## config.mk

```make
export PLATFORM = asap7
export DESIGN_NAME = fp_div_issue_ctrl
export DESIGN_NICKNAME = d
export VERILOG_FILES = /design/src/rtl/fp_div_issue_ctrl.sv
export SDC_FILE = /design/constraint.sdc
export NUM_CORES = 1
export LEC_CHECK = 0
export BUFFER_PORTS_ARGS = -buffer_cell BUFx4_ASAP7_75t_R
export CORE_ASPECT_RATIO = 0.5
export CORE_MARGIN = 1
export CORE_UTILIZATION = 50
export CORNER = TC
export DETAILED_ROUTE_END_ITERATION = 6
export GPL_TIMING_DRIVEN = 0
export PLACE_DENSITY = 0.76
export SLEW_MARGIN = 10
export SYNTH_ARGS = -nofsm -noshare
export SYNTH_HDL_FRONTEND = slang
export SYNTH_SLANG_ARGS = --single-unit
```

## constraint.sdc

```tcl
# times in ps, capacitances in fF
create_clock -name clk -period 360 [get_ports clk]
set_input_delay 72 -clock clk [delete_from_list [all_inputs] [get_ports clk]]
set_output_delay 72 -clock clk [all_outputs]
set_load 1 [all_outputs]
```

## src/rtl/fp_div_issue_ctrl.sv

```systemverilog
// Issue/collect stage for the FP32 iterative divider: queues tagged operand pairs,
// launches one at a time, and returns each result (or a timeout) with its tag in order.
module fp_div_issue_ctrl #(
    parameter int DEPTH       = 4,
    parameter int TAG_W       = 4,
    parameter int TIMEOUT_CYC = 64
) (
    input  logic             clk,
    input  logic             reset_n,
    input  logic             in_valid,
    output logic             in_ready,
    input  logic [31:0]      in_a,
    input  logic [31:0]      in_b,
    input  logic [TAG_W-1:0] in_tag,
    output logic [31:0]      div_A,
    output logic [31:0]      div_B,
    output logic             div_En,
    input  logic [31:0]      div_Result,
    input  logic             div_Ready,
    input  logic             div_NaN,
    output logic             out_valid,
    input  logic             out_ready,
    output logic [31:0]      out_result,
    output logic             out_nan,
    output logic             out_timeout,
    output logic [TAG_W-1:0] out_tag
);

    localparam int PTR_W = $clog2(DEPTH);
    localparam int CNT_W = $clog2(TIMEOUT_CYC);
    localparam logic [PTR_W:0]   FULL_CNT = (PTR_W+1)'(DEPTH);
    localparam logic [CNT_W-1:0] TMO_LAST = CNT_W'(TIMEOUT_CYC - 1);
    localparam logic [31:0]      QNAN     = 32'h7FC0_0000;

    localparam logic [1:0] S_IDLE  = 2'd0;
    localparam logic [1:0] S_ISSUE = 2'd1;
    localparam logic [1:0] S_WAIT  = 2'd2;
    localparam logic [1:0] S_RESP  = 2'd3;

    logic [31:0]      mem_a   [DEPTH];
    logic [31:0]      mem_b   [DEPTH];
    logic [TAG_W-1:0] mem_tag [DEPTH];

    logic [PTR_W-1:0] wr_ptr;
    logic [PTR_W-1:0] rd_ptr;
    logic [PTR_W:0]   count;
    logic             full;
    logic             empty;
    logic             push;
    logic             pop;

    logic [1:0]       state;
    logic [CNT_W-1:0] tmo_cnt;
    logic [TAG_W-1:0] cur_tag;

    assign full     = (count == FULL_CNT);
    assign empty    = (count == '0);
    assign in_ready = !full;
    assign push     = in_valid && !full;
    assign pop      = (state == S_ISSUE);
    assign div_En   = (state == S_ISSUE);

    always_ff @(posedge clk) begin
        if (push) begin
            mem_a[wr_ptr]   <= in_a;
            mem_b[wr_ptr]   <= in_b;
            mem_tag[wr_ptr] <= in_tag;
        end
    end

    always_ff @(posedge clk or negedge reset_n) begin
        if (!reset_n) begin
            wr_ptr <= '0;
            rd_ptr <= '0;
            count  <= '0;
        end else begin
            if (push) wr_ptr <= wr_ptr + 1'b1;
            if (pop)  rd_ptr <= rd_ptr + 1'b1;
            case ({push, pop})
                2'b10:   count <= count + 1'b1;
                2'b01:   count <= count - 1'b1;
                default: count <= count;
            endcase
        end
    end

    // Operands are latched on the IDLE->ISSUE edge so they are already stable
    // on div_A/div_B while div_En is high; the head is popped at the end of ISSUE.
    always_ff @(posedge clk or negedge reset_n) begin
        if (!reset_n) begin
            state       <= S_IDLE;
            tmo_cnt     <= '0;
            div_A       <= '0;
            div_B       <= '0;
            cur_tag     <= '0;
            out_valid   <= 1'b0;
            out_result  <= '0;
            out_nan     <= 1'b0;
            out_timeout <= 1'b0;
            out_tag     <= '0;
        end else begin
            case (state)
                S_IDLE: begin
                    if (!empty && !out_valid) begin
                        state   <= S_ISSUE;
                        div_A   <= mem_a[rd_ptr];
                        div_B   <= mem_b[rd_ptr];
                        cur_tag <= mem_tag[rd_ptr];
                    end
                end
                S_ISSUE: begin
                    state   <= S_WAIT;
                    tmo_cnt <= '0;
                end
                S_WAIT: begin
                    tmo_cnt <= tmo_cnt + 1'b1;
                    if (div_NaN || div_Ready) begin
                        state       <= S_RESP;
                        out_valid   <= 1'b1;
                        out_result  <= div_Result;
                        out_nan     <= div_NaN;
                        out_timeout <= 1'b0;
                        out_tag     <= cur_tag;
                    end else if (tmo_cnt == TMO_LAST) begin
                        state       <= S_RESP;
                        out_valid   <= 1'b1;
                        out_result  <= QNAN;
                        out_nan     <= 1'b0;
                        out_timeout <= 1'b1;
                        out_tag     <= cur_tag;
                    end
                end
                S_RESP: begin
                    if (out_ready) begin
                        state     <= S_IDLE;
                        out_valid <= 1'b0;
                        tmo_cnt   <= '0;
                    end
                end
                default: state <= S_IDLE;
            endcase
        end
    end

endmodule
```

; Yosys cells after proc, flatten, opt, wreduce, memory -nomap -nowiden
; Memories as Yosys holds them, arrays and structs flattened. A register that Yosys moved wholly into a read port is not among the register bits.
; Cells that the tools add are included.
; W data, S select, Z words.
[totals]
regBits = 54
ramBits = 272
input_bits = 106
word_cells = 69
n_memories = 3
[op_classes]
add_sub_neg = 5
n_eq_ne = 10
muxes = 21
reduce_logical = 20
[memory_table]
columns = memory, depth, word_bits, rd, rd_ports_with_merged_regs, write_ports, line_no
row1 = mem_a, 4, 32, 1, 1, 1, 40  ; logic [31:0] mem_a [DEPTH];
row2 = mem_b, 4, 32, 1, 1, 1, 41  ; logic [31:0] mem_b [DEPTH];
row3 = mem_tag, 4, 4, 1, 1, 1, 42  ; logic [TAG_W-1:0] mem_tag [DEPTH];
[op_table]
columns = operator, count
row1 = $mux W32, 2
row2 = $pmux W6 S3, 1
row3 = $mux W1, 8
row4 = $mux W2, 4
row5 = $mux W4, 2
row6 = $pmux W2 S4, 1
row7 = $add A6 B1 Y6 const B, 1
row8 = $eq A2 B2 Y1 const B, 3
row9 = $eq A6 B6 Y1 const B, 1
row10 = $logic_not A1 Y1, 6
row11 = $mux W6, 1
row12 = $pmux W3 S2, 1
row13 = $reduce_and A2 Y1, 3
row14 = $reduce_and A3 Y1, 2
row15 = $reduce_bool A2 Y1, 3
row16 = $add A2 B1 Y2 const B, 2
row17 = $eq A2 B1 Y1 const B, 2
row18 = $ne A2 B2 Y1 const B, 2
row19 = $add A3 B1 Y3 const B, 1
row20 = $eq A3 B3 Y1 const B, 1
row21 = $logic_not A3 Y1, 1
row22 = $ne A3 B3 Y1 const B, 1
row23 = $reduce_bool A3 Y1, 1
row24 = $sub A3 B1 Y3 const B, 1
row25 = other kinds (4), 5

; Logic depth before layout (Yosys ltp)
; Gate-level depths: netlist (run 1).
[logic_depth]
ltp_word = 5
ltp_mapped = 7

; Worst setup path before layout (run 1)
; Ideal clock, no wire load.
[synth_timing]
kind = register -> register
start = register count[0]
end = memory mem_a[2][11]
t_arrival_ps = 262.5
setup_slack_ps = 77.6
stages_incl_launch_ff = 8
synth_period_minus_slack_ps = 282.4
cell_sequence = DFFASRHQNx1 > NAND2x2 > OA211x2 > BUFx2 > BUFx3 > BUFx3 > AND3x1 > AO21x1
[synth_via]
elab_chain_cells = 5
[synth_lines]
columns = element, line_no
row1 = "start, declared", 46  ; logic [PTR_W:0] count;
row2 = "start signal, assigned", 80  ; 2'b10: count <= count + 1'b1;
row3 = "start signal, assigned", 81  ; 2'b01: count <= count - 1'b1;
row4 = "start signal, assigned", 82  ; default: count <= count;
row5 = $eq A3 B3 Y1, 56  ; assign full = (count == FULL_CNT);
row6 = $logic_not A1 Y1, 59  ; assign push = in_valid && !full;
row7 = $logic_and A1 B1 Y1, 59
row8 = $mux W1, 64  ; if (push) begin
row9 = $mux W1 (not written as such), 65  ; mem_a[wr_ptr] <= in_a;
row10 = "end, declared", 40
; Every way passes these cells.

; Worst setup path in the final report (run 1)
[layout_timing]
start = register count[2]
end = register div_B[6] (read register of mem_b)
[layout_via]
elab_chain_cells = 4
[layout_lines]
columns = element, line_no
row1 = $logic_not A3 Y1, 57  ; assign empty = (count == '0);
row2 = $logic_not A1 Y1, 104  ; if (!empty && !out_valid) begin
row3 = $logic_and A1 B1 Y1, 104
row4 = $reduce_and A2 Y1 (no line), --
row5 = "end, declared", 16  ; output logic [31:0] div_B,
; Every way passes these cells.
; A chain may end at the register's enable or synchronous reset.

==> results of run 1 <==
[layout make-up]
class                      count  area (um^2)  share of cell area [%]
inverter                     322         14.1                    4.82
clock buffer                  30         7.79                    2.66
sequential                   394          126                    42.9
timing repair buffer         212         22.3                    7.60
tap                          146         4.26                    1.45
clock inverter                 6        0.729                   0.249
buffer                       143         11.1                    3.78
multi-input combinational   1069          102                    34.8
tie                          122         5.34                    1.82
[timing repair]
item | CTS | global route
hold endpoints to repair | 19 | 0
resized for setup | 1 | 1
hold buffers | 1 | 0
setup buffers | 0 | 0
endpoints found under the setup margin | 1 | 1
[kinds of logic after synthesis]
group / after synthesis / share of synthesized area [%]
buffers and inverters: 465 / 9.96
xor gates and xnor gates: 6 / 0.381
other: 1 / 0.0173
and+or+nand+nor: 516 / 18.0
DFF: 394 / 49.7
AOI/OAI and AO/OA: 547 / 21.9
[per-stage QoR]
stage          hold WS (ps)  worst slack [ps]
2_1_floorplan          50.8              77.6
3_3_place_gp           57.8              33.6
3_5_place_dp           57.9              30.1
4_1_cts                4.10              9.00
5_1_grt                3.64              7.84
6_report               4.13              15.9
[power by group through the flow]
stage,Sequential [mW],Combinational (mW),Clock [mW]
detailed placement,2.84,3.16,0
global route,2.83,3.33,0.942
CTS,2.80,3.18,0.908
floorplan,2.81,2.46,0
finish,2.80,3.19,0.907
global placement,2.84,3.14,0
[final timing paths]
| path | to | depth (start not counted) |
|---|---|---|
| max reg2reg | div_B[6] | 6 |
| min | div_B[5] | 2 |
| max | div_B[6] | 6 |
| max in group asynchronous | out_result[30] | 4 |
| min reg2reg | tmo_cnt[5] | 1 |
| min in group clk | mem_a[3][18] | 2 |
[registers in the layout (all words and copies together), names as in the netlist, 6 cells and up]
| register | flops |
|---|---|
| mem_tag | 16 |
| tmo_cnt | 6 |
| mem_b | 128 |
| div_A | 32 |
| mem_a | 128 |
| out_result | 32 |
| div_B | 32 |
[cell usage in the layout (no fill, tap or decap), types with 2 or more instances in the layout]
cell type    netlist  layout
BUFx4f             2       4
BUFx8              0       5
BUFx3             29      29
AO22x2            19      19
BUFx24             0       3
DFFHQNx1         272     272
BUFx2            110     113
AND2x2             4       4
BUFx6f             2       2
OAI21x1            8       8
TIEHIx1            1     122
OR2x2              3       3
OA21x2            78      78
OA22x2             9       9
OA211x2          144     144
BUFx4              0     209
INVx2              0       2
BUFx16f            0      18
NAND2x1          144     144
DFFASRHQNx1      122     122
AO21x1           282     282
AND4x1             3       3
AO22x1             4       4
AOI21x1            2       2
NOR2x1           141     141
OR4x1              2       2
NAND2x2            4       4
AND3x1           139     139
OR3x1             73      73
INVx1            322     320
XNOR2x2            6       6
INVx3              0       3
[per-layer routing]
layer / routed length [um] / global-route usage [%] / part of all wire (%) / up-vias
M3: 2750 / 22.7 / 46 / 1382
M5: 253 / 2.77 / 4.2 / 2
M4: 725 / 2.57 / 12 / 224
M7: 0 / 0 / 0 / -
M2: 2230 / 28.3 / 37 / 10000
M6: 0 / 0 / 0 / 0
M1: - / - / - / 6873
==> results.tsv, run 1 <==
stage	metric	value	unit
worst_setup_path	kind of critical path	reg2reg	
logic_synthesis	Post-Syn Instances	1929	
worst_setup_path	R2R Path Start	count[2]	
logic_synthesis	dominant cell type by area after synthesis	DFFHQNx1	
timing	RSZ-0062 raised after global routing	no	
worst_setup_path	R2R Setup Slk	16	ps
worst_setup_path	cell family contributing the most delay on the critical path	buffers and inverters	
timing	Fmax achieved	2.91	GHz
power	power per cell area	23500	nW/um^2
placement	port bufs	209	
cts	CTS buffer count	20	
finish	Non-Filler Instances	2444	
cts	H-tree depth	1	
power	worst vdd ir	7.62	mV
power	switching part of the total	34.1	%
power	Internal	4.55	mW
power	Clock power frac	13.1	%
cts	clock buffer depth	3	
timing	Least-Margin Pin Slew	121	ps
detailed_routing	1st-iter DRT viols	469	
finish	area grow syn2layout	16.0	%
detailed_routing	WL final	5960	um
floorplanning	I/O pin total	211	
worst_setup_path	Crit. Startpoint	count[2]	
worst_setup_path	most frequent CP cell	BUFx2	
logic_synthesis	Synth Cell Area	253	um^2
placement	GP Congestion	0.574	
cts	Clock transition at path regs	20	ps
global_route	first-pass GRT wire length	8910	um
worst_setup_path	critical path data arrival time	415	ps
detailed_routing	via/cell ratio	7.56	
logic_synthesis	synth cell count leaders	INVx1, AO21x1, DFFHQNx1	
detailed_routing	number of detailed-route iterations in the first pass	4	
cts	Worst-Skew Late Latency	95	ps
placement	Detailed Place HPWL	4190	um
timing	setup TNS	0	ps
detailed_routing	DR vias	18500	
finish	layout cell share with drive strength beyond 1	28.8	%
detailed_routing	wire length per cell	2.44	um
logic_synthesis	Seq/Total Area, Yosys	49.7	%
floorplanning	num rows	58	
global_route	Total GRT Usage	11.5	%
timing	Final Skew	11.6	ps
logic_synthesis	largest cells by area after synthesis	DFFHQNx1, DFFASRHQNx1, AO21x1	
placement	dpl cells	2407	
hold_path	Hold Crit Class	in2async	
timing	Slew Limit Headroom	62.3	%
timing	Final Cycle Share	95.6	%
worst_setup_path	CP peak stage delay	86	ps
power	Pwr Total	6.90	mW
power	sequential share of power	40.6	%
power	Psw	2.35	mW
detailed_routing	antenna viol nets, final	0	
placement	placed instance area	284	um^2
cts	CTS tree	done	
finish	NumNets Final	2390	
floorplanning	Die ar.	605	um^2
timing	Final Hold Fails	0	
timing	# setup viols final	0	
global_route	largest net degree at the start of global routing	47	
timing	fin. max-slew vios	0	
floorplanning	Core Area	497	um^2
timing	fin crit period	344	ps
logic_synthesis	Ys Warns	1	
finish	final core occ	58.9	%
logic_synthesis	synth unique cells	30	
floorplanning	starting density of the core	50.8	%
logic_synthesis	ys async rst share	31.0	%
floorplanning	Die H	17.9	um
logic_synthesis	flops & latches, synth	394	
finish	Antenna diodes	0	
finish	post-layout instance area	293	um^2
floorplanning	Die X	33.8	um
worst_setup_path	slowest cell on the critical path	DFFASRHQNx1	
cts	clock sink total	394	
worst_setup_path	startpoint types	register	
power	Comb pwr share	46.3	%
global_route	grt ovf	0	
finish	Fillers	2614	
worst_setup_path	Crit path required time	431	ps
logic_synthesis	Synth Flop Type	DFFHQNx1	
worst_setup_path	worst path cell trace	AND3x1 > INVx1 > AND4x1 > BUFx2 > BUFx2 > OA21x2	
logic_synthesis	top cell type's share of synthesized area	31.4	%
logic_synthesis	Synth Area per Inst	0.131	um^2
logic_synthesis	dominant cell by count in the synthesized netlist	INVx1	
worst_setup_path	Bufs and invs on worst path	3	
status	status	completed	
worst_setup_path	endpoint class of the critical path	register	
power	LEAKAGE	231	nW
detailed_routing	DRC viols	0	
worst_setup_path	Max FO, Critical Path	10	
global_route	vias in the first global route	16200	
job	Max-Cap Viols	0	
cts	Root Buffer	BUFx8	
(Power assumes the default switching activity.)
==> inputs of run 2 (changes only) <==
--- a/config.mk
+++ b/config.mk
@@ -5,6 +5,7 @@
 export SDC_FILE = /design/constraint.sdc
 export NUM_CORES = 1
 export LEC_CHECK = 0
+export ABC_AREA = 1
 export BUFFER_PORTS_ARGS = -buffer_cell BUFx4_ASAP7_75t_R
 export CORE_ASPECT_RATIO = 0.5
 export CORE_MARGIN = 1
==> results.tsv, run 2 <==
stage	metric	value	unit	change
timing	fin. max-slew vios	0		unchanged
finish	layout cell share with drive strength beyond 1	27.0	%	was 28.8%
timing	setup TNS	0	ps	unchanged
logic_synthesis	flops & latches, synth	394		unchanged
detailed_routing	DR vias	18800		was 18500
finish	Non-Filler Instances	2446		was 2444
logic_synthesis	Post-Syn Instances	1923		was 1929
worst_setup_path	slowest cell on the critical path	DFFASRHQNx1		unchanged
detailed_routing	1st-iter DRT viols	528		was 469
floorplanning	num rows	59		was 58
timing	# setup viols final	0		unchanged
status	status	completed		unchanged
finish	Antenna diodes	0		unchanged
finish	final core occ	58.8	%	was 58.9%
worst_setup_path	cell family contributing the most delay on the critical path	simple AND/OR/NAND/NOR gates		was buffers and inverters
cts	CTS tree	done		unchanged
hold_path	hold_sp	div_Result[30]		
timing	Final Hold Fails	0		unchanged
timing	Fmax achieved	2.87	GHz	was 2.91 GHz
floorplanning	Die ar.	629	um^2	was 605 um^2
finish	Largest regs	mem_a (128), mem_b (128)		unchanged
placement	port bufs	210		was 209
logic_synthesis	Synth Flop Type	DFFHQNx1		unchanged
finish	NumNets Final	2392		was 2390
cts	CTS buffer count	19		was 20
logic_synthesis	Synth Cell Area	264	um^2	was 253 um^2
cts	clock buffer depth	3		unchanged
timing	RSZ-0062 raised after global routing	no		unchanged
power	power per cell area	24300	nW/um^2	was 23500 nW/um^2
placement	Detailed Place HPWL	4540	um	was 4190 um
finish	area grow syn2layout	15.2	%	was 16.0%
timing	Least-Margin Pin Slew	102	ps	was 121 ps
worst_setup_path	Bufs and invs on worst path	2		was 3
placement	dpl cells	2405		was 2407
power	worst vdd ir	8.36	mV	was 7.62 mV
worst_setup_path	startpoint types	register		unchanged
floorplanning	Die X	34.5	um	was 33.8 um
timing	Slew Limit Headroom	68.1	%	was 62.3%
finish	post-layout instance area	304	um^2	was 293 um^2
power	Pwr Total	7.39	mW	was 6.90 mW
worst_setup_path	Max FO, Critical Path	10		unchanged
worst_setup_path	Crit. Startpoint	count[1]		was count[2]
worst_setup_path	critical path data arrival time	429	ps	was 415 ps
logic_synthesis	top cell type's share of synthesized area	30.1	%	was 31.4%
logic_synthesis	Ys Warns	1		unchanged
global_route	largest net degree at the start of global routing	46		was 47
timing	fin crit period	349	ps	was 344 ps
worst_setup_path	R2R Path Start	count[1]		was count[2]
detailed_routing	DRC viols	0		unchanged
detailed_routing	WL final	6280	um	was 5960 um
logic_synthesis	largest cells by area after synthesis	DFFHQNx1, DFFASRHQNx1, AO21x1		unchanged
logic_synthesis	dominant cell by count in the synthesized netlist	AO21x1		was INVx1
finish	most common library cell in the layout ignoring fill and taps	AO21x1		was INVx1
timing	Final Cycle Share	96.9	%	was 95.6%
worst_setup_path	endpoint class of the critical path	register		unchanged
floorplanning	Die H	18.2	um	was 17.9 um
worst_setup_path	worst path cell trace	NAND2x1 > OAI21x1 > NOR2x2 > NAND2x1 > BUFx3 > BUFx3 > OAI21x1		was AND3x1 > INVx1 > AND4x1 > BUFx2 > BUFx2 > OA21x2
floorplanning	Core Area	517	um^2	was 497 um^2
global_route	grt ovf	0		unchanged
logic_synthesis	synth cell count leaders	AO21x1, OAI21x1, DFFHQNx1		was INVx1, AO21x1, DFFHQNx1
cts	Clock transition at path regs	20	ps	about the same
detailed_routing	M3 WL	3000	um	was 2750 um
logic_synthesis	synth unique cells	25		was 30
logic_synthesis	Synth Area per Inst	0.137	um^2	was 0.131 um^2
detailed_routing	antenna viol nets, final	0		unchanged
worst_setup_path	kind of critical path	reg2reg		unchanged
finish	most frequent cells in the layout	AO21x1, OAI21x1, DFFHQNx1		was INVx1, AO21x1, DFFHQNx1
worst_setup_path	Crit path required time	440	ps	was 431 ps
logic_synthesis	ys async rst share	31.0	%	unchanged
finish	Fillers	2751		was 2614
detailed_routing	wire length per cell	2.57	um	was 2.44 um
cts	Root Buffer	BUFx8		unchanged
placement	GP Congestion	0.601		was 0.574
global_route	Total GRT Usage	11.7	%	was 11.5%
power	LEAKAGE	229	nW	was 231 nW
floorplanning	I/O pin total	211		unchanged
logic_synthesis	Seq/Total Area, Yosys	47.6	%	was 49.7%
hold_path	Hold Crit Class	in2reg		was in2async
detailed_routing	M2 Routed Length	2370	um	was 2230 um
cts	Worst-Skew Late Latency	93	ps	was 95 ps
placement	placed instance area	296	um^2	was 284 um^2
detailed_routing	via/cell ratio	7.70		was 7.56
cts	H-tree depth	1		unchanged
global_route	first-pass GRT wire length	9410	um	was 8910 um
detailed_routing	WL M4	673	um	was 725 um
detailed_routing	number of detailed-route iterations in the first pass	4		unchanged
floorplanning	starting density of the core	51.0	%	was 50.8%
job	Max-Cap Viols	0		unchanged
worst_setup_path	CP peak stage delay	75	ps	was 86 ps
timing	Final Skew	12.4	ps	was 11.6 ps
finish	Register Area	126	um^2	unchanged
logic_synthesis	dominant cell type by area after synthesis	DFFHQNx1		unchanged
finish	area taken by multi-input logic gates	117	um^2	was 102 um^2
global_route	vias in the first global route	17000		was 16200
cts	clock sink total	394		unchanged
## run 2: repair_timing
action,4_1_cts,5_1_grt
gates resized for setup,3,1
setup buffers,0,5
endpoints found under the setup margin,13,25
endpoints found under the hold margin,14,0
hold buffers,3,0
pin swaps,0,1
## run 2: path summary, 6_finish.rpt
path,to,slack (ps),cells after the start
setup / recovery,mem_a[1][30],11,7
hold / removal,out_result[30],7,3
setup reg to reg,mem_a[1][30],11,7
hold reg to reg,out_tag[1],49,1
max in group asynchronous,out_result[31],222,5
min in group asynchronous,div_A[2],13,3
## run 2: per-stage QoR
stage	worst slack (ps)	hold slack (ps)
2_1_floorplan	66.4	50.8
3_3_place_gp	-5.43	56.1
3_5_place_dp	-6.12	57.0
4_1_cts	4.42	3.48
5_1_grt	0.339	1.82
6_report	11.0	6.98
## run 2: routing by layer
layer / track usage [%] / vias to the layer above / share of wire (%)
M1: - / 6930 / -
M2: 28.8 / 10400 / 38
M3: 23.5 / 1280 / 48
M4: 2.24 / 244 / 11
M5: 2.70 / 0 / 3.9
M6: 0 / 0 / 0
M7: 0 / - / 0
## run 2: layout make-up
cell class | instances | area share, %
Multi-Input combinational cell | 1149 | 38.4
Clock inverter | 7 | 0.192
Inverter | 231 | 3.33
Timing Repair Buffer | 221 | 7.62
Buffer | 148 | 3.79
Clock buffer | 26 | 2.21
Tap cell | 148 | 1.42
Sequential cell | 394 | 41.3
Tie cell | 122 | 1.76
## run 2: worst min-delay path, cell delays in order
cell	delay (ps)
BUFx4	22
INVx1	9
AOI22x1	10
## run 2: cells by family (layout without fill, tap and decap cells)
kind of cell           after synthesis  after routing  synth area share (%)
other                                1            122                0.0166
flip-flops                         394            394                  47.6
buffers and inverters              379            633                  8.20
AND/OR/NAND/NOR                    300            300                  10.0
AO/OA/AOI/OAI                      840            840                  33.6
XOR/XNOR                             9              9                 0.547
## run 2: power breakdown
part	internal [mW]	switching, mW	leakage [nW]	total [mW]
Clock	0.399	0.446	11.0	0.845
Combinational	1.80	2.00	133	3.80
Sequential	2.44	0.303	84.3	2.75
Total	4.64	2.75	229	7.39
